==> config.mk <==
export PLATFORM = asap7
export DESIGN_NAME = multicycle_control_flat
export DESIGN_NICKNAME = d
export VERILOG_FILES = /design/src/rtl/multicycle_control_if.sv /design/src/rtl/multicycle_control.sv /design/src/flat_wrapper.sv
export SDC_FILE = /design/constraint.sdc
export NUM_CORES = 1
export LEC_CHECK = 0
export ABC_AREA = 0
export BUFFER_PORTS_ARGS = -buffer_cell BUFx2_ASAP7_75t_R
export CORE_AREA = 1 1 9.7 5.6
export CORNER = WC
export CTS_CLUSTER_SIZE = 14
export DETAILED_ROUTE_END_ITERATION = 12
export DIE_AREA = 0 0 10.7 6.6
export GPL_TIMING_DRIVEN = 0
export HOLD_SLACK_MARGIN = 3.0
export PLACE_DENSITY = 0.92
export SLEW_MARGIN = 25
export SYNTH_ARGS = -nofsm -noshare
export SYNTH_HDL_FRONTEND = slang
export SYNTH_SLANG_ARGS = --single-unit
==> constraint.sdc <==
# times in ps, capacitances in fF
create_clock -name clk -period 960 [get_ports clk]
set_input_delay 0 -clock clk [delete_from_list [all_inputs] [get_ports clk]]
set_output_delay 0 -clock clk [all_outputs]
set_load 2 [all_outputs]
==> src/rtl/multicycle_control_if.sv <==
// Control/status bundle between the multicycle sequencer (master) and the MIPS datapath (slave).
// Carries instruction and handshake inputs plus every select, enable, strobe and status flag.
interface multicycle_control_if;
   logic [31:0] instr;
   logic        zero;
   logic        mem_ready;
   logic        pc_en;
   logic [1:0]  pc_src;
   logic        iord;
   logic        mem_read;
   logic        mem_write;
   logic        ir_write;
   logic        reg_dst;
   logic        mem_to_reg;
   logic        reg_write;
   logic        alu_src_a;
   logic [1:0]  alu_src_b;
   logic [3:0]  alu_op;
   logic [3:0]  state;
   logic        halted;
   logic        illegal;
   logic        bus_error;
   logic        retired;

   modport master (
      input  instr, zero, mem_ready,
      output pc_en, pc_src, iord, mem_read, mem_write, ir_write, reg_dst,
             mem_to_reg, reg_write, alu_src_a, alu_src_b, alu_op, state,
             halted, illegal, bus_error, retired
   );

   modport slave (
      output instr, zero, mem_ready,
      input  pc_en, pc_src, iord, mem_read, mem_write, ir_write, reg_dst,
             mem_to_reg, reg_write, alu_src_a, alu_src_b, alu_op, state,
             halted, illegal, bus_error, retired
   );
endinterface

==> src/rtl/multicycle_control.sv <==
// Multicycle MIPS sequencer: lw 5, sw/R-type/addi 4, beq/bne/j 3 cycles plus one per memory wait cycle.
// Stalls in FETCH/MEMRD/MEMWR until mem_ready; halts on instr==0, unsupported decode or wait timeout.
module multicycle_control #(
   parameter int TIMEOUT = 255
) (
   input  logic                 clk,
   input  logic                 reset,
   multicycle_control_if.master bus
);

   localparam logic [3:0] ALU_AND = 4'd0;
   localparam logic [3:0] ALU_OR  = 4'd1;
   localparam logic [3:0] ALU_ADD = 4'd2;
   localparam logic [3:0] ALU_SUB = 4'd6;
   localparam logic [3:0] ALU_SLT = 4'd7;

   localparam logic [5:0] OP_RTYPE = 6'h00;
   localparam logic [5:0] OP_J     = 6'h02;
   localparam logic [5:0] OP_BEQ   = 6'h04;
   localparam logic [5:0] OP_BNE   = 6'h05;
   localparam logic [5:0] OP_ADDI  = 6'h08;
   localparam logic [5:0] OP_LW    = 6'h23;
   localparam logic [5:0] OP_SW    = 6'h2b;

   localparam int CW = (TIMEOUT > 0) ? $clog2(TIMEOUT + 1) : 1;
   localparam logic [CW-1:0] WAIT_LIMIT = CW'(TIMEOUT);

   typedef enum logic [3:0] {
      FETCH  = 4'd0,
      DECODE = 4'd1,
      MEMADR = 4'd2,
      MEMRD  = 4'd3,
      MEMWB  = 4'd4,
      MEMWR  = 4'd5,
      EXEC   = 4'd6,
      ALUWB  = 4'd7,
      BRANCH = 4'd8,
      JUMP   = 4'd9,
      ADDIEX = 4'd10,
      ADDIWB = 4'd11,
      HALT   = 4'd15
   } state_t;

   state_t        state_q, state_d;
   logic [CW-1:0] wait_cnt_q, wait_cnt_d;
   logic          illegal_q, illegal_d;
   logic          bus_error_q, bus_error_d;

   logic [5:0] opcode;
   logic [5:0] funct;
   logic       wait_state;
   logic       timeout;
   logic       illegal_set;
   logic       funct_ok;
   logic       unused_instr;

   assign opcode       = bus.instr[31:26];
   assign funct        = bus.instr[5:0];
   assign unused_instr = ^bus.instr[25:6];

   assign wait_state = (state_q == FETCH) || (state_q == MEMRD) || (state_q == MEMWR);
   // Completion beats the limit: timeout only fires while mem_ready is still low.
   assign timeout    = (TIMEOUT != 0) && wait_state && !bus.mem_ready && (wait_cnt_q == WAIT_LIMIT);

   always_comb begin
      funct_ok = 1'b0;
      case (funct)
         6'h20, 6'h22, 6'h24, 6'h25, 6'h2a: funct_ok = 1'b1;
         default:                           funct_ok = 1'b0;
      endcase
   end

   always_comb begin
      state_d        = state_q;
      illegal_set    = 1'b0;
      bus.pc_en      = 1'b0;
      bus.pc_src     = 2'd0;
      bus.iord       = 1'b0;
      bus.mem_read   = 1'b0;
      bus.mem_write  = 1'b0;
      bus.ir_write   = 1'b0;
      bus.reg_dst    = 1'b0;
      bus.mem_to_reg = 1'b0;
      bus.reg_write  = 1'b0;
      bus.alu_src_a  = 1'b0;
      bus.alu_src_b  = 2'd0;
      bus.alu_op     = ALU_AND;
      bus.retired    = 1'b0;

      case (state_q)
         FETCH: begin
            bus.mem_read  = 1'b1;
            bus.alu_src_b = 2'd1;
            bus.alu_op    = ALU_ADD;
            if (bus.mem_ready) begin
               bus.ir_write = 1'b1;
               bus.pc_en    = 1'b1;
               state_d      = DECODE;
            end else if (timeout) begin
               state_d = HALT;
            end
         end
         DECODE: begin
            bus.alu_src_b = 2'd3;
            bus.alu_op    = ALU_ADD;
            case (opcode)
               OP_RTYPE: begin
                  if (funct_ok) begin
                     state_d = EXEC;
                  end else begin
                     state_d     = HALT;
                     illegal_set = (bus.instr != 32'd0);
                  end
               end
               OP_LW, OP_SW:   state_d = MEMADR;
               OP_BEQ, OP_BNE: state_d = BRANCH;
               OP_ADDI:        state_d = ADDIEX;
               OP_J:           state_d = JUMP;
               default: begin
                  state_d     = HALT;
                  illegal_set = 1'b1;
               end
            endcase
         end
         MEMADR: begin
            bus.alu_src_a = 1'b1;
            bus.alu_src_b = 2'd2;
            bus.alu_op    = ALU_ADD;
            state_d       = (opcode == OP_LW) ? MEMRD : MEMWR;
         end
         MEMRD: begin
            bus.mem_read = 1'b1;
            bus.iord     = 1'b1;
            if (bus.mem_ready) begin
               state_d = MEMWB;
            end else if (timeout) begin
               state_d = HALT;
            end
         end
         MEMWB: begin
            bus.reg_write  = 1'b1;
            bus.mem_to_reg = 1'b1;
            bus.retired    = 1'b1;
            state_d        = FETCH;
         end
         MEMWR: begin
            bus.mem_write = 1'b1;
            bus.iord      = 1'b1;
            if (bus.mem_ready) begin
               bus.retired = 1'b1;
               state_d     = FETCH;
            end else if (timeout) begin
               state_d = HALT;
            end
         end
         EXEC: begin
            bus.alu_src_a = 1'b1;
            case (funct)
               6'h22:   bus.alu_op = ALU_SUB;
               6'h24:   bus.alu_op = ALU_AND;
               6'h25:   bus.alu_op = ALU_OR;
               6'h2a:   bus.alu_op = ALU_SLT;
               default: bus.alu_op = ALU_ADD;
            endcase
            state_d = ALUWB;
         end
         ALUWB: begin
            bus.reg_write = 1'b1;
            bus.reg_dst   = 1'b1;
            bus.retired   = 1'b1;
            state_d       = FETCH;
         end
         ADDIEX: begin
            bus.alu_src_a = 1'b1;
            bus.alu_src_b = 2'd2;
            bus.alu_op    = ALU_ADD;
            state_d       = ADDIWB;
         end
         ADDIWB: begin
            bus.reg_write = 1'b1;
            bus.retired   = 1'b1;
            state_d       = FETCH;
         end
         BRANCH: begin
            bus.alu_src_a = 1'b1;
            bus.alu_op    = ALU_SUB;
            bus.pc_src    = 2'd1;
            // ALUOut already holds the target computed during DECODE.
            bus.pc_en     = (opcode == OP_BNE) ? ~bus.zero : bus.zero;
            bus.retired   = 1'b1;
            state_d       = FETCH;
         end
         JUMP: begin
            bus.pc_src  = 2'd2;
            bus.pc_en   = 1'b1;
            bus.retired = 1'b1;
            state_d     = FETCH;
         end
         HALT: begin
            state_d = HALT;
         end
         default: begin
            state_d = HALT;
         end
      endcase

      // Reset parks the FSM in FETCH asynchronously; keep every write-type strobe quiet meanwhile.
      if (reset) begin
         bus.ir_write  = 1'b0;
         bus.pc_en     = 1'b0;
         bus.reg_write = 1'b0;
         bus.mem_write = 1'b0;
         bus.retired   = 1'b0;
      end
   end

   always_comb begin
      illegal_d   = illegal_q | illegal_set;
      bus_error_d = bus_error_q | timeout;
      if ((state_d != state_q) || bus.mem_ready || !wait_state) begin
         wait_cnt_d = '0;
      end else begin
         wait_cnt_d = wait_cnt_q + 1'b1;
      end
   end

   always_ff @(posedge clk or posedge reset) begin
      if (reset) begin
         state_q     <= FETCH;
         wait_cnt_q  <= '0;
         illegal_q   <= 1'b0;
         bus_error_q <= 1'b0;
      end else begin
         state_q     <= state_d;
         wait_cnt_q  <= wait_cnt_d;
         illegal_q   <= illegal_d;
         bus_error_q <= bus_error_d;
      end
   end

   assign bus.state     = state_q;
   assign bus.halted    = (state_q == HALT);
   assign bus.illegal   = illegal_q;
   assign bus.bus_error = bus_error_q;

endmodule

==> src/flat_wrapper.sv <==
// flat-port wrapper written by rule: the top's interface ports become plain ports
module multicycle_control_flat 
#(
   parameter int TIMEOUT = 255
)
  (clk, reset, bus_instr, bus_zero, bus_mem_ready, bus_pc_en, bus_pc_src, bus_iord, bus_mem_read, bus_mem_write, bus_ir_write, bus_reg_dst, bus_mem_to_reg, bus_reg_write, bus_alu_src_a, bus_alu_src_b, bus_alu_op, bus_state, bus_halted, bus_illegal, bus_bus_error, bus_retired);
  multicycle_control_if bus_i ();
  input  logic clk;
  input  logic reset;
  input wire logic [$bits(bus_i.instr)-1:0] bus_instr;
  input wire logic [$bits(bus_i.zero)-1:0] bus_zero;
  input wire logic [$bits(bus_i.mem_ready)-1:0] bus_mem_ready;
  output wire logic [$bits(bus_i.pc_en)-1:0] bus_pc_en;
  output wire logic [$bits(bus_i.pc_src)-1:0] bus_pc_src;
  output wire logic [$bits(bus_i.iord)-1:0] bus_iord;
  output wire logic [$bits(bus_i.mem_read)-1:0] bus_mem_read;
  output wire logic [$bits(bus_i.mem_write)-1:0] bus_mem_write;
  output wire logic [$bits(bus_i.ir_write)-1:0] bus_ir_write;
  output wire logic [$bits(bus_i.reg_dst)-1:0] bus_reg_dst;
  output wire logic [$bits(bus_i.mem_to_reg)-1:0] bus_mem_to_reg;
  output wire logic [$bits(bus_i.reg_write)-1:0] bus_reg_write;
  output wire logic [$bits(bus_i.alu_src_a)-1:0] bus_alu_src_a;
  output wire logic [$bits(bus_i.alu_src_b)-1:0] bus_alu_src_b;
  output wire logic [$bits(bus_i.alu_op)-1:0] bus_alu_op;
  output wire logic [$bits(bus_i.state)-1:0] bus_state;
  output wire logic [$bits(bus_i.halted)-1:0] bus_halted;
  output wire logic [$bits(bus_i.illegal)-1:0] bus_illegal;
  output wire logic [$bits(bus_i.bus_error)-1:0] bus_bus_error;
  output wire logic [$bits(bus_i.retired)-1:0] bus_retired;
  assign bus_i.instr = bus_instr;
  assign bus_i.zero = bus_zero;
  assign bus_i.mem_ready = bus_mem_ready;
  assign bus_pc_en = bus_i.pc_en;
  assign bus_pc_src = bus_i.pc_src;
  assign bus_iord = bus_i.iord;
  assign bus_mem_read = bus_i.mem_read;
  assign bus_mem_write = bus_i.mem_write;
  assign bus_ir_write = bus_i.ir_write;
  assign bus_reg_dst = bus_i.reg_dst;
  assign bus_mem_to_reg = bus_i.mem_to_reg;
  assign bus_reg_write = bus_i.reg_write;
  assign bus_alu_src_a = bus_i.alu_src_a;
  assign bus_alu_src_b = bus_i.alu_src_b;
  assign bus_alu_op = bus_i.alu_op;
  assign bus_state = bus_i.state;
  assign bus_halted = bus_i.halted;
  assign bus_illegal = bus_i.illegal;
  assign bus_bus_error = bus_i.bus_error;
  assign bus_retired = bus_i.retired;
  multicycle_control #(.TIMEOUT(TIMEOUT)) u_core (.clk(clk), .reset(reset), .bus(bus_i));
endmodule
; ---- Word-level counts from Yosys, hierarchy flattened
; Index checks and enable logic that the tools add are counted.
[op_classes]
mux = 34
bitwise_logic = 3
n_addsub = 1
n_eq_ne = 25
n_reduce_logical = 22
[op_table]
columns = operator, n
row1 = $eq 6x6->1 const B, 7
row2 = $pmux 4 s8, 1
row3 = $reduce_bool 32->1, 1
row4 = $eq 4x4->1 const B, 5
row5 = $mux 4, 5
row6 = $pmux 4 s5, 1
row7 = $mux 1, 18
row8 = $eq 4x3->1 const B, 4
row9 = $eq 6x3->1 const B, 2
row10 = $pmux 3 s4, 1
row11 = $pmux 4 s3, 1
row12 = $reduce_or 2->1, 5
row13 = $reduce_or 5->1, 2
row14 = $add 8x1->8 const B, 1
row15 = $eq 4x2->1 const B, 2
row16 = $eq 8x8->1 const B, 1
row17 = $mux 8, 1
row18 = $reduce_or 4->1, 2
row19 = $eq 6x2->1 const B, 1
row20 = $eq 6x4->1 const B, 1
row21 = $logic_not 6->1, 1
row22 = $pmux 2 s3, 1
row23 = $reduce_or 6->1, 1
row24 = $eq 4x1->1 const B, 1
row25 = 12 further kinds, 19
[totals]
inputBits = 36
reg_bits = 14
wordCells = 89

; ---- Longest topological paths before layout
; Gate-level depths: netlist (run 1).
[depth]
depth_word = 12
depth_mapped = 6
ltp_nobuf = 5

; ---- Worst setup path after synthesis (run 1)
; OpenSTA, ideal clock, no wires.
[synth_path]
kind = register -> register
from = register u_core.wait_cnt_q[0]
to = register u_core.wait_cnt_q[7]
stages_incl_launch_ff = 6
setup_time_ps = 34.2
synth_period_minus_slack_ps = 407.0
arrival_time_ps = 372.8
path_buffers = 0
setup_slack_ps = 553.0
path_cell_list = DFFASRHQNx1 > OR4x1 > OR2x2 > OR3x1 > XOR2x2 > AND2x2
[synth_between]
elab_chain_cells = 9
elab_cells_between_ends = 12
classes_between = 1 x add/sub / 2 x eq/ne / 6 x mux / 3 x reduce/logical
[synth_lines]
columns = item, line_no
row1 = "start, declared", multicycle_control.sv:45  ; logic [CW-1:0] wait_cnt_q, wait_cnt_d;
row2 = "start signal, assigned", multicycle_control.sv:235  ; wait_cnt_q <= wait_cnt_d;
row3 = $eq 8x8->1, multicycle_control.sv:63  ; assign timeout = (TIMEOUT != 0) && wait_state && !bus.mem_ready && (wait_cnt_q == WAIT_LIMIT);
row4 = $logic_and 1x1->1, multicycle_control.sv:63
row5 = $mux 4, "multicycle_control.sv:99, multicycle_control.sv:136, multicycle_control.sv:152"
row6 = "$mux 4, on equally long branches", "multicycle_control.sv:95, multicycle_control.sv:134, multicycle_control.sv:149"
row7 = $pmux 4 s8, multicycle_control.sv:90  ; case (state_q)
row8 = $ne 4x4->1, multicycle_control.sv:220  ; if ((state_d != state_q) || bus.mem_ready || !wait_state) begin
row9 = $logic_or 1x1->1 (2 in a row), multicycle_control.sv:220
row10 = $mux 8 *, multicycle_control.sv:220
row11 = via u_core.wait_cnt_d[7], multicycle_control.sv:45
; The timed path passes the listed nets; every way through them passes the cells marked *.

; ---- Worst setup path in the final report (run 1)
[layout_path]
from = register u_core.state_q[2] (netlist: u_core.bus.state[2])
to = output bus_pc_en
[layout_between]
elab_chain_cells = 3
elab_cells_between_ends = 5
classes_between = 2 x eq/ne / 2 x mux / 1 x reduce/logical
[layout_lines]
columns = item, line_no
row1 = "start, declared", multicycle_control.sv:44  ; state_t state_q, state_d;
row2 = "start signal, assigned", multicycle_control.sv:234  ; state_q <= state_d;
row3 = $eq 4x4->1 or $logic_not 4->1 (tied branches), multicycle_control.sv:90
row4 = $pmux 1 s3 *, multicycle_control.sv:90
row5 = $mux 1 *, multicycle_control.sv:208  ; if (reset) begin
row6 = "end, declared", flat_wrapper.sv:13  ; output wire logic [$bits(bus_i.pc_en)-1:0] bus_pc_en;
; Every way passes the cells marked *; elsewhere a longest branch is shown, timed or not.

==> results.md, run 1 <==
- The flow ran to the end, and the final reports show no timing, DRC or antenna violations.
- The detailed-route via count is 1872.
- The final number of hold-violating endpoints was 0.
- The kind of end point of the critical path is an output pin.
- Derived from the worst setup path, the maximum achievable clock frequency is 2.30 GHz.
- The register area is 5.31 sq um.
- The non-filler instance count after layout is 278.
- CTS built an H-tree with a depth of 1.
- Summed over all nets, the half-perimeter wirelength after detailed placement is 364 um.
- Including well taps, the total number of placed cells is 270.
- The number of input and output port buffers inserted is 55.
- The post-CTS repair timing setup buffer count is 0.
- The first routing iteration left 44 violations.
- The leakage power total is 339 nW.
- The row count is 16.
- The die outline height is 6.60 um.
- By startpoint and endpoint, the worst setup path is classified as reg -> out.
- The cell depth of the worst flop-to-flop path is 5.
- The combined global-route utilization of all metal layers is 7.72%.
- The maximum VDD drop is 289 uV.
- The headroom to the max-slew limit is 74.5%.
- Across the run, the number of max-cap violations was 0.
- The final number of setup-violating endpoints is 0.
- The placer's final routability congestion estimate is 0.531.
- After clock tree synthesis, the clock-pin slew on the worst setup and hold paths is 39 ps.
- Dividing the detail-routed via count by the number of cells gives 6.73.
- The post-synthesis simple-gate area fraction is 41.7%.
- 0 antenna diodes ended up in the layout.
- At the pin with the least slew margin, the transition time is 81.5 ps.
- The class of the worst hold path is in -> async.
- The share of layout cells above drive strength 1 is 47.2%.
- The area of combinational cells with multiple inputs is 12.7 sq um.
- Counting distinct cell types in the post-synthesis netlist gives 31.
- After synthesis the cells add up to 19.9 sq um.
- The cell count after synthesis is 170.
- The total detailed-routing wirelength is 448 um.
- Setup total negative slack on the finished layout was measured at 0 ps.
- The die outline width is 10.7 um.
- Data on the critical path arrives at its endpoint at 435 ps.
- The synthesized netlist devotes 4.82% of its cell area to XOR and XNOR gates.
- Entering global routing, the biggest net connects 19 pins.
- The number of global-route vias before repair was 1821.
- The filler cells instantiated in the layout total 197.
- The CTS tree is built.
- Setup repair after global routing left no endpoint under its margin.
- The number of sinks handled by clock tree synthesis is 14.
- For this configuration, the core starts out at a cell density of 53.4%.
- The detailed-route DRC error count is 0.
- Of the total synthesized cell area, the portion taken by full adders, half adders and majority gates is 0%.
- The count of TritonRoute iterations in the first routing pass is 4.
- The count of nets after finishing is 284.
- The largest clock skew in the final design is 5.42 ps.
- Pin placement for this block handled 61 I/O pins.
- The worst-skew pair later-pin latency is 62 ps.
- The average wire per standard cell is 1.61 um.
- The number of CTS-inserted buffers is 3.
- The first global-routing pass estimated 719 um of wire.
- The fraction of the yosys area taken by sequential cells is 26.6%.
- A synthesized cell averages 0.117 sq um.
- The maximum net fanout on the critical path is 10.
- The number of warnings printed during yosys synthesis is 1.
- The synthesized netlist devotes 17.2% of its cell area to compound gates.
- From synthesis to final layout, the design area changed by 31.0%.
- After synthesis the netlist holds a flip-flop and latch count of 14.
- After layout, the minimum clock period comes to 435 ps.
- The buffer levels on the longest clock path is 2.
- By area, the combinational part of the netlist is dominated by simple AND/OR/NAND/NOR gates.
- The launching element type of the critical path is a register.
- The clock tree root driver cell is BUFx2_ASAP7_75t_R.
- The remaining antenna violation count after routing is 0.
- The floorplan step defined a die boundary enclosing 70.6 sq um.
- The critical path required time is 960 ps.
- The total overflow reported by the global router is 0.
- The period utilization is 45.3%.
- The power per standard cell area is 805 nW/um^2.
- The final count of pins violating max slew is 0.
- The floorplan step defined a core boundary enclosing 37.3 sq um.
==> sequential cells by signal, indices dropped and copies added, names as in the netlist <==
| signal | count |
|---|---|
| u_core.bus.bus_error | 1 |
| u_core.bus.illegal | 1 |
| u_core.bus.state | 4 |
| u_core.wait_cnt_q | 8 |
==> cell usage after synthesis <==
cell type	n	area, sq um
NAND2x1_ASAP7_75t_R	13	1.14
INVx2_ASAP7_75t_R	3	0.175
AO211x2_ASAP7_75t_R	2	0.467
AND5x1_ASAP7_75t_R	1	0.117
NOR2x1_ASAP7_75t_R	6	0.525
AO21x2_ASAP7_75t_R	1	0.102
DFFASRHQNx1_ASAP7_75t_R	14	5.31
BUFx2_ASAP7_75t_R	9	0.656
TIELOx1_ASAP7_75t_R	1	0.0437
AO32x1_ASAP7_75t_R	2	0.233
OR2x2_ASAP7_75t_R	4	0.350
XOR2x2_ASAP7_75t_R	6	0.962
OR3x1_ASAP7_75t_R	9	0.787
OA21x2_ASAP7_75t_R	7	0.714
OAI21x1_ASAP7_75t_R	2	0.233
NOR3x1_ASAP7_75t_R	1	0.160
AOI21x1_ASAP7_75t_R	1	0.117
AO21x1_ASAP7_75t_R	6	0.525
AND3x1_ASAP7_75t_R	18	1.57
AND4x1_ASAP7_75t_R	1	0.102
OA211x2_ASAP7_75t_R	1	0.117
AOI211x1_ASAP7_75t_R	1	0.175
AO221x1_ASAP7_75t_R	1	0.146
AO31x2_ASAP7_75t_R	2	0.467
AND2x2_ASAP7_75t_R	15	1.31
BUFx3_ASAP7_75t_R	3	0.262
TIEHIx1_ASAP7_75t_R	1	0.0437
OR5x1_ASAP7_75t_R	8	0.933
AO22x1_ASAP7_75t_R	1	0.131
INVx1_ASAP7_75t_R	17	0.744
OR4x1_ASAP7_75t_R	13	1.33
==> metrics by stage <==
step                      hold slack [ps]  instance area (sq um)  utilization (%)  worst slack (ps)  total power, mW
after floorplan                      24.0                   20.5                -               553           0.0120
after global placement               65.6                   25.5             68.2               542           0.0142
after detailed placement             68.0                   25.5             68.2               538           0.0143
after CTS                            19.2                   25.9             69.4               525           0.0207
after global routing                 8.34                   26.1             70.0               513           0.0216
final                                7.02                   26.1             70.0               525           0.0210
==> cells in the final DEF, fill, tap and decap left out <==
cell type | netlist | layout
OAI21x1_ASAP7_75t_R | 2 | 2
TIEHIx1_ASAP7_75t_R | 1 | 14
OA211x2_ASAP7_75t_R | 1 | 1
TIELOx1_ASAP7_75t_R | 1 | 1
BUFx2_ASAP7_75t_R | 9 | 70
AND4x1_ASAP7_75t_R | 1 | 1
AO31x2_ASAP7_75t_R | 2 | 2
NOR2x1_ASAP7_75t_R | 6 | 6
AOI21x1_ASAP7_75t_R | 1 | 1
AO211x2_ASAP7_75t_R | 2 | 2
NAND2x1_ASAP7_75t_R | 13 | 13
OR4x1_ASAP7_75t_R | 13 | 13
OR5x1_ASAP7_75t_R | 8 | 8
AO32x1_ASAP7_75t_R | 2 | 2
AOI211x1_ASAP7_75t_R | 1 | 1
BUFx4f_ASAP7_75t_R | 0 | 2
DFFASRHQNx1_ASAP7_75t_R | 14 | 14
OR2x2_ASAP7_75t_R | 4 | 4
BUFx3_ASAP7_75t_R | 3 | 3
AO221x1_ASAP7_75t_R | 1 | 1
AO22x1_ASAP7_75t_R | 1 | 1
INVx1_ASAP7_75t_R | 17 | 17
AND5x1_ASAP7_75t_R | 1 | 1
OA21x2_ASAP7_75t_R | 7 | 7
INVx2_ASAP7_75t_R | 3 | 3
AND2x2_ASAP7_75t_R | 15 | 15
AO21x1_ASAP7_75t_R | 6 | 6
OR3x1_ASAP7_75t_R | 9 | 9
AO21x2_ASAP7_75t_R | 1 | 1
AND3x1_ASAP7_75t_R | 18 | 18
XOR2x2_ASAP7_75t_R | 6 | 6
NOR3x1_ASAP7_75t_R | 1 | 1
==> path summary, 6_finish.rpt <==
| kind | slack (ps) | start | end |
|---|---|---|---|
| min | 7 | reset | u_core.bus.state[3] |
| min reg2reg | 83 | u_core.bus.bus_error | u_core.bus.bus_error |
| max reg2reg | 532 | u_core.wait_cnt_q[0] | u_core.wait_cnt_q[7] |
| max | 525 | u_core.bus.state[2] | bus_pc_en |
| min in group clk | 22 | bus_instr[30] | u_core.bus.state[3] |
| max in group asynchronous | 922 | reset | u_core.wait_cnt_q[6] |
==> what timing repair did <==
| action | in CTS | in global routing |
|---|---|---|
| hold buffers | 3 | 0 |
| hold endpoints to repair | 15 | 0 |
| gates resized for setup | 0 | 0 |
==> logic make-up (layout without fill, tap and decap cells) <==
logic type,count (synthesis),count (layout)
buffers and inverters,32,95
AO/OA/AOI/OAI,27,27
AND/OR/NAND/NOR,89,89
other,2,15
XOR/XNOR,6,6
flip-flops,14,14
==> layout make-up <==
class                   instances  area share [%]
multi-input cells             122            48.7
flip-flops and latches         14            20.3
repair buffers                 60            17.1
well taps                      32            3.57
plain buffers                  12            3.52
inverters                      20            3.52
tie cells                      15            2.51
clock buffers                   3           0.837
==> routing by layer <==
| layer | part of all wire, % | wire (um) | global-route usage [%] | vias to the layer above |
|---|---|---|---|---|
| M7 | 0 | 0 | 0 | - |
| M6 | 0 | 0 | 0 | 0 |
| M5 | 6.9 | 31 | 3.04 | 0 |
| M4 | 14 | 61 | 3.71 | 39 |
| M3 | 49 | 221 | 17.2 | 151 |
| M2 | 30 | 134 | 13.6 | 946 |
| M1 | - | - | - | 736 |
==> worst max-delay path: stages (launching register included) <==
cell                     delay (ps)
DFFASRHQNx1_ASAP7_75t_R         110
BUFx3_ASAP7_75t_R                53
AND2x2_ASAP7_75t_R               46
AND3x1_ASAP7_75t_R               28
BUFx2_ASAP7_75t_R                31
AO221x1_ASAP7_75t_R              43
AND2x2_ASAP7_75t_R               30
BUFx2_ASAP7_75t_R                32
==> power by group <==
part / total (mW) / internal, mW / switching, mW
logic: 0.00564 / 0.00258 / 0.00276
clock network: 0.00660 / 0.00252 / 0.00408
registers: 0.00879 / 0.00876 / 0
No activity file was read; power rests on OpenSTA's default activity.
==> inputs of run 2 (changes only) <==
- CORE_AREA: 1 1 9.7 5.6 -> 1 1 10.6 6.1
- DIE_AREA: 0 0 10.7 6.6 -> 0 0 11.6 7.1
- PLACE_DENSITY: 0.92 -> 0.81
- clock period: 960 -> 360 ps (I/O delays scaled with it)
==> results.md, run 2 (synthesis gave the netlist of run 1 again) <==
- Data arrives at the worst endpoint at 428 ps.
- The flow ran to the end, but the final reports show violations.
- After clock tree synthesis, the clock-pin slew on the worst setup and hold paths is 36 ps.
- The die area is 82.4 sq um.
- The worst-case IR drop observed on VDD is 1190 uV.
- Registers are responsible for 42.4% of the overall power.
- The switching share of power is 32.0%.
- The pin count of the biggest net entering global routing is 19.
- For this configuration, the core starts out at a cell density of 42.9%.
- The top cell types in the final layout, fill and taps aside, are BUFx2_ASAP7_75t_R, INVx1_ASAP7_75t_R, BUFx6f_ASAP7_75t_R, AND3x1_ASAP7_75t_R.
- STA classifies the critical path startpoint as a register.
- Dividing total power by cell area gives a power density of 1860 nW/um^2.
- The final number of setup-violating endpoints is 14.
- Summed over all layers, the routed wires come to 508 um.
- The count of nets after finishing is 305.
- More flip-flops sit in one register than any other, and that register is u_core.wait_cnt_q.
- The number of global-route vias before repair is 1862.
- At the end of routability-driven placement, the weighted congestion stood at 0.563.
- The combined global-route utilization of all metal layers is 7.68%.
- In this run the worst hold path is classified as in -> async.
- The detailed-route DRC error count is 0.
- The boundary pin count is 61.
- After layout, the minimum clock period comes to 396 ps.
- The register area is 5.31 sq um.
- The share of power burned in the clock network is 30.7%.
- The final number of hold-violating endpoints is 0.
- The DRC violation total after the first TritonRoute iteration is 23.
- The first detailed-routing pass took 4 iterations.
- The total overflow reported by the global router is 0.
- The worst hold slack is 7.20 ps.
- The library cell used most frequently in the layout, excluding fill and tap cells, is BUFx2_ASAP7_75t_R.
- The routed via count divided by cell count is 6.52.
- The net load switching power is 0.0177 mW.
- The headroom to the max-slew limit is 70.1%.
- The wire-length estimate of the detail-placed layout is 391 um.
- The area growth from synthesis to layout is 48.9%.
- For the pin with the worst max-slew slack, the measured transition is 95.7 ps.
- The detailed-route via count is 1976.
- The number of CTS-inserted buffers is 3.
- The critical path in this run is classified as reg -> reg.
- The endpoint identified for the worst register-to-register timing path is u_core.bus.state[3].
- The register-to-register setup slack is -36 ps.
- The row count is 18.
- The largest clock skew in the final design is 5.04 ps.
- The later pin in the worst-skew pair is clocked with a latency of 61 ps.
- Across the run, the number of max-cap violations was 0.
- The flip-flop count of the largest register, all copies and words added is 8.
- The wire length of the first global-routing pass is 839 um.
- In this run the remaining antenna-violating nets after routing total 0.
- In this run the worst path has a maximum fanout of 6.
- The internal portion of the total power is 0.0371 mW.
- The startpoint of the worst register-to-register path is u_core.bus.state[2].
- The root buffer cell chosen for the clock tree is BUFx2_ASAP7_75t_R.
- The number of fill cells in the layout is 262.
- The die outline height is 7.10 um.
- STA puts the critical path data required time at 393 ps.
- The die outline width is 11.6 um.
- The cell depth of the worst flop-to-flop path is 6.
- Dividing the detail-routed wire length by the instance count gives 1.68 um.
- STA classifies the critical path endpoint as a register.
- The combinational cell fraction of total power is 26.9%.
- The final setup slack of the worst path is -35.5 ps.
- The share of layout cells above drive strength 1 is 53.6%.
- TritonCTS built the clock tree.
- Derived from the worst setup path, the maximum achievable clock frequency is 2.53 GHz.
- The number of input and output port buffers inserted is 55.
- The floorplan core area is 46.5 sq um.
- The CTS H-tree depth is 1.
- 0 antenna diodes ended up in the layout.
- The area of combinational cells with multiple inputs is 13.4 sq um.
- The final count of pins violating max slew is 0.
- Setup repair after global routing could not meet its margin everywhere.
- The period utilization is 110%.
- The buffer levels on the longest clock path is 2.
- For this design, the sink count on the clock tree is 14.
- The checks that failed: setup timing.
- Summed over all cells, the static leakage comes to 478 nW.
- At the placement stage, the worst setup path has a slack of -63.6 ps.
run 2: cell types whose count changed in the layout (fill, tap and decap cells not counted), sizes merged:
cell	previous run	this run
BUF	75	96
run 2: layer usage:
metal	routed length, um	GRT usage, %
M2	204	18.4
M3	212	13.8
M4	63	3.01
M5	27	2.63
M6	0	0
M7	0	0
run 2: worst max-delay path: stages (launching register included):
cell and delay, ps:
DFFASRHQNx1_ASAP7_75t_R 105, BUFx6f_ASAP7_75t_R 42, XOR2x2_ASAP7_75t_R 41, OR4x1_ASAP7_75t_R 71, AO21x1_ASAP7_75t_R 49, NAND2x1_ASAP7_75t_R 23, AO211x2_ASAP7_75t_R 34
run 2: repair_timing:
action                                 in CTS  in global routing
setup buffers                              21                  3
setup endpoints to repair                  24                 23
resized for setup                          30                 21
hold buffers                                3                  1
pin swaps                                   6                  8
endpoints found under the hold margin      15                  6
run 2: area by class of cell:
class | count | share of cell area (%)
Buffer | 8 | 2.60
Clock buffer | 3 | 0.736
Inverter | 20 | 3.24
Multi-Input combinational cell | 122 | 45.0
Sequential cell | 14 | 17.9
Tap cell | 36 | 3.53
Tie cell | 15 | 2.21
Timing Repair Buffer | 85 | 24.8
run 2: worst max path at each step:
stage,from,endpoint,slack [ps],cells after the start
floorplan,u_core.wait_cnt_q[0],u_core.wait_cnt_q[7],-45,5
global placement,u_core.wait_cnt_q[0],u_core.wait_cnt_q[7],-59,5
detailed placement,u_core.wait_cnt_q[0],u_core.wait_cnt_q[7],-64,5
CTS,u_core.bus.state[2],u_core.bus.state[3],-33,6
global route,u_core.bus.state[3],bus_pc_en,-46,6
finish,u_core.bus.state[2],u_core.bus.state[3],-36,6
run 2: stage by stage:
| step | cell area [sq um] | instances | power [mW] | utilization [%] | TNS [ps] |
|---|---|---|---|---|---|
| 5_1_grt | 29.7 | 303 | 0.0579 | 63.9 | -466 |
| 2_1_floorplan | 20.6 | 183 | 0.0315 | - | -120 |
| 3_5_place_dp | 25.7 | 274 | 0.0377 | 55.3 | -338 |
| 6_report | 29.7 | 303 | 0.0553 | 63.9 | -249 |
| 4_1_cts | 28.4 | 297 | 0.0545 | 61.1 | -235 |
| 3_3_place_gp | 25.7 | 274 | 0.0376 | 55.3 | -305 |
run 2: power groups by stage:
stage               Combinational, mW  Clock [mW]  Sequential [mW]
floorplan                     0.00732           0           0.0241
finish                         0.0149      0.0170           0.0234
global route                   0.0157      0.0188           0.0234
global placement               0.0134           0           0.0241
detailed placement             0.0136           0           0.0241
CTS                            0.0140      0.0170           0.0234
==> inputs of run 3 (changes only) <==
- CORE_AREA: 1 1 10.6 6.1 -> 1 1 7.8 8
- DIE_AREA: 0 0 11.6 7.1 -> 0 0 8.8 9
- PLACE_DENSITY: 0.81 -> 0.82
==> results.md, run 3 (synthesis gave the netlist of run 1 again) <==
- TritonCTS built the clock tree.
- Registers are responsible for 36.6% of the overall power.
- The final instance area is 30.9 sq um.
- The sequential cells in the finished layout cover a total of 5.31 sq um.
- For this design the total switching power over the nets is 0.0189 mW.
- The detailed-route via count is 2023.
- The flow ran to the end, but the final reports show violations.
- The top cell family by delay on the critical path is simple AND/OR/NAND/NOR gates.
- The slowest library cell on the worst path is DFFASRHQNx1_ASAP7_75t_R.
- The floorplan step defined a core boundary enclosing 45.6 sq um.
- The worst-margin pin slew is 71.1 ps.
- The tightest min-delay check is of the in -> reg type.
- The clock period minus worst slack is 391 ps.
- Across all register-to-register paths, the minimum setup slack is -29 ps.
- The remaining antenna violation count after routing is 0.
- The largest clock skew in the final design is 5.16 ps.
- The die area is 79.2 sq um.
- The launching element type of the critical path is a register.
- The filler cells instantiated in the layout total 222.
- The final setup slack of the worst path is -31.4 ps.
- The combinational cell fraction of total power is 23.8%.
- The arrival time at the worst endpoint is 391 ps.
- The critical path required time is 360 ps.
- Setup repair after global routing could not meet its margin everywhere.
- The count of maximum capacitance violations is 0.
- Cells with a size suffix above 1 make up 56.0% of the layout.
- The average wire per standard cell is 1.62 um.
- The critical path class is reg -> out.
- In this run the cell area measured after placement is 26.1 sq um.
- Routability-driven placement finished with a final weighted congestion of 0.536.
- Detailed placement finished with a half-perimeter wire length of 365 um.
- The register with the most flip-flops in the layout has 8 of them.
- Setup violations remaining at the end of the flow were counted as 22.
- The headroom to the max-slew limit is 77.8%.
- Entering global routing, the biggest net connects 19 pins.
- The floorplan has 25 rows.
- The most common cell after layout, fill and taps aside is BUFx2_ASAP7_75t_R.
- The die is 8.80 um wide.
- The post-placement setup slack is -56.5 ps.
- The number of sinks handled by clock tree synthesis is 14.
- Across every metal layer, demand over resource in global routing totals 7.85%.
- The buffering stage count on the worst path with inverters included is 2.
- The final count of pins violating max slew is 0.
- The die outline height is 9 um.
- The kind of end point of the critical path is an output pin.
- CTS built an H-tree with a depth of 1.
- The period utilization is 109%.
- The design draws 0.0639 mW.
- Summed over all cells, the static leakage comes to 508 nW.
- In this design, the stage delay of the slowest critical-path cell is 105 ps.
- In this run the tool buffered the top-level ports with 55 buffer cells.
- For this design the top-level I/O count stands at 61.
- The number of CTS-inserted buffers is 3.
- The share of power burned in the clock network is 39.6%.
- The count of TritonRoute iterations in the first routing pass is 3.
- The clock tree root driver cell is BUFx2_ASAP7_75t_R.
- Derived from the worst setup path, the maximum achievable clock frequency is 2.56 GHz.
- No sink is reached through more buffers than the 2 on the longest clock path.
- Summing all multi-input logic gate instances after layout gives 13.3 sq um.
- The M4 wirelength from detailed routing is 75 um.
- The total detailed-routing wirelength is 526 um.
- The internal power of the cells totals 0.0445 mW.
- Leaving out fill and tap cells, the most frequent cells in the layout are BUFx2_ASAP7_75t_R, BUFx6f_ASAP7_75t_R, INVx1_ASAP7_75t_R, BUFx3_ASAP7_75t_R.
- The DRC violation total after the first TritonRoute iteration is 30.
- The share of the core filled with cells in the final layout is 67.9%.
- The detailed-route DRC error count is 0.
- The power per standard cell area is 2060 nW/um^2.
- The final number of hold-violating endpoints is 0.
- The most used cell along the critical path is AND3x2_ASAP7_75t_R.
- The total overflow reported by the global router is 0.
- In this run switching power makes up 29.6% of total power.
- After clock tree synthesis, the clock-pin slew on the worst setup and hold paths is 38 ps.
- 0 antenna diodes ended up in the layout.
- The worst-skew pair later-pin latency is 62 ps.
- Counting flops per register, the top entry is u_core.wait_cnt_q.
- The maximum VDD drop is 1040 uV.
- Dividing the detail-routed via count by the number of cells gives 6.22.
- From synthesis to final layout, the design area changed by 55.1%.
- The length of routed M3 wiring is 259 um.
- The number of global-route vias before repair is 1915.
- The maximum net fanout on the critical path is 3.
- The final layout contains 312 nets.
- The initial core utilization is 43.8%.
- The final reports fail on setup timing.
- The signal on the critical path passes through BUFx3 > AND3x2 > AND3x2 > AO221x1 > AND2x2 > BUFx6f.
- The first global-routing pass estimated 819 um of wire.
- After detailed routing, the wire length on M2 is 170 um.
run 3: changes by cell type in the layout (fill, tap and decap cells not counted), moves of 2 or more:
cell,change
BUFx3_ASAP7_75t_R,+2
BUFx2_ASAP7_75t_R,+2
AND3x1_ASAP7_75t_R,-2
AND3x2_ASAP7_75t_R,+3
BUFx6f_ASAP7_75t_R,+2
run 3: repair_timing:
| action | CTS | global route |
|---|---|---|
| hold buffers | 3 | 2 |
| endpoints found under the hold margin | 15 | 1 |
| endpoints found under the setup margin | 27 | 24 |
| gates resized for setup | 44 | 16 |
| pin swaps | 17 | 6 |
| setup buffers | 26 | 3 |
run 3: power by group through the flow:
stage | Sequential (mW) | Clock, mW | Combinational [mW]
floorplan | 0.0241 | 0 | 0.00732
global placement | 0.0241 | 0 | 0.0134
detailed placement | 0.0241 | 0 | 0.0135
CTS | 0.0234 | 0.0255 | 0.0141
global route | 0.0234 | 0.0267 | 0.0160
finish | 0.0234 | 0.0253 | 0.0152
run 3: path summary, 6_finish.rpt:
path                       depth (start not counted)                   end            startpoint
min in group asynchronous                          5   u_core.bus.state[3]                 reset
min reg2reg                                        1  u_core.bus.bus_error  u_core.bus.bus_error
max in group asynchronous                          7  u_core.wait_cnt_q[7]                 reset
max                                                6             bus_pc_en   u_core.bus.state[3]
max reg2reg                                        6   u_core.bus.state[3]   u_core.bus.state[2]
min                                                4   u_core.bus.state[3]         bus_instr[30]
run 3: routing by layer:
metal | vias up | part of all wire (%) | track usage [%]
M1 | 793 | - | -
M2 | 1038 | 32 | 15.3
M3 | 167 | 49 | 16.6
M4 | 25 | 14 | 3.65
M5 | 0 | 4.0 | 2.59
M6 | 0 | 0 | 0
M7 | - | 0 | 0
run 3: stage by stage:
step	hold WS, ps	std cells	setup TNS [ps]
after floorplan	24.0	183	-120
after global placement	66.3	288	-301
after detailed placement	67.4	288	-325
after CTS	16.8	318	-235
after global routing	22.0	325	-504
final	23.4	325	-317
run 3: area by class of cell:
cell class / instances / area share, %
flip-flops and latches: 14 / 17.2
clock buffers: 4 / 1.27
multi-input cells: 122 / 43.0
repair buffers: 91 / 25.7
tie cells: 15 / 2.12
inverters: 20 / 3.06
plain buffers: 9 / 2.97
well taps: 50 / 4.71
run 3: worst min-delay path, cell delays in order:
cell                  delay [ps]
BUFx2_ASAP7_75t_R             30
AOI211x1_ASAP7_75t_R          18
BUFx2_ASAP7_75t_R             29
AO211x2_ASAP7_75t_R           35
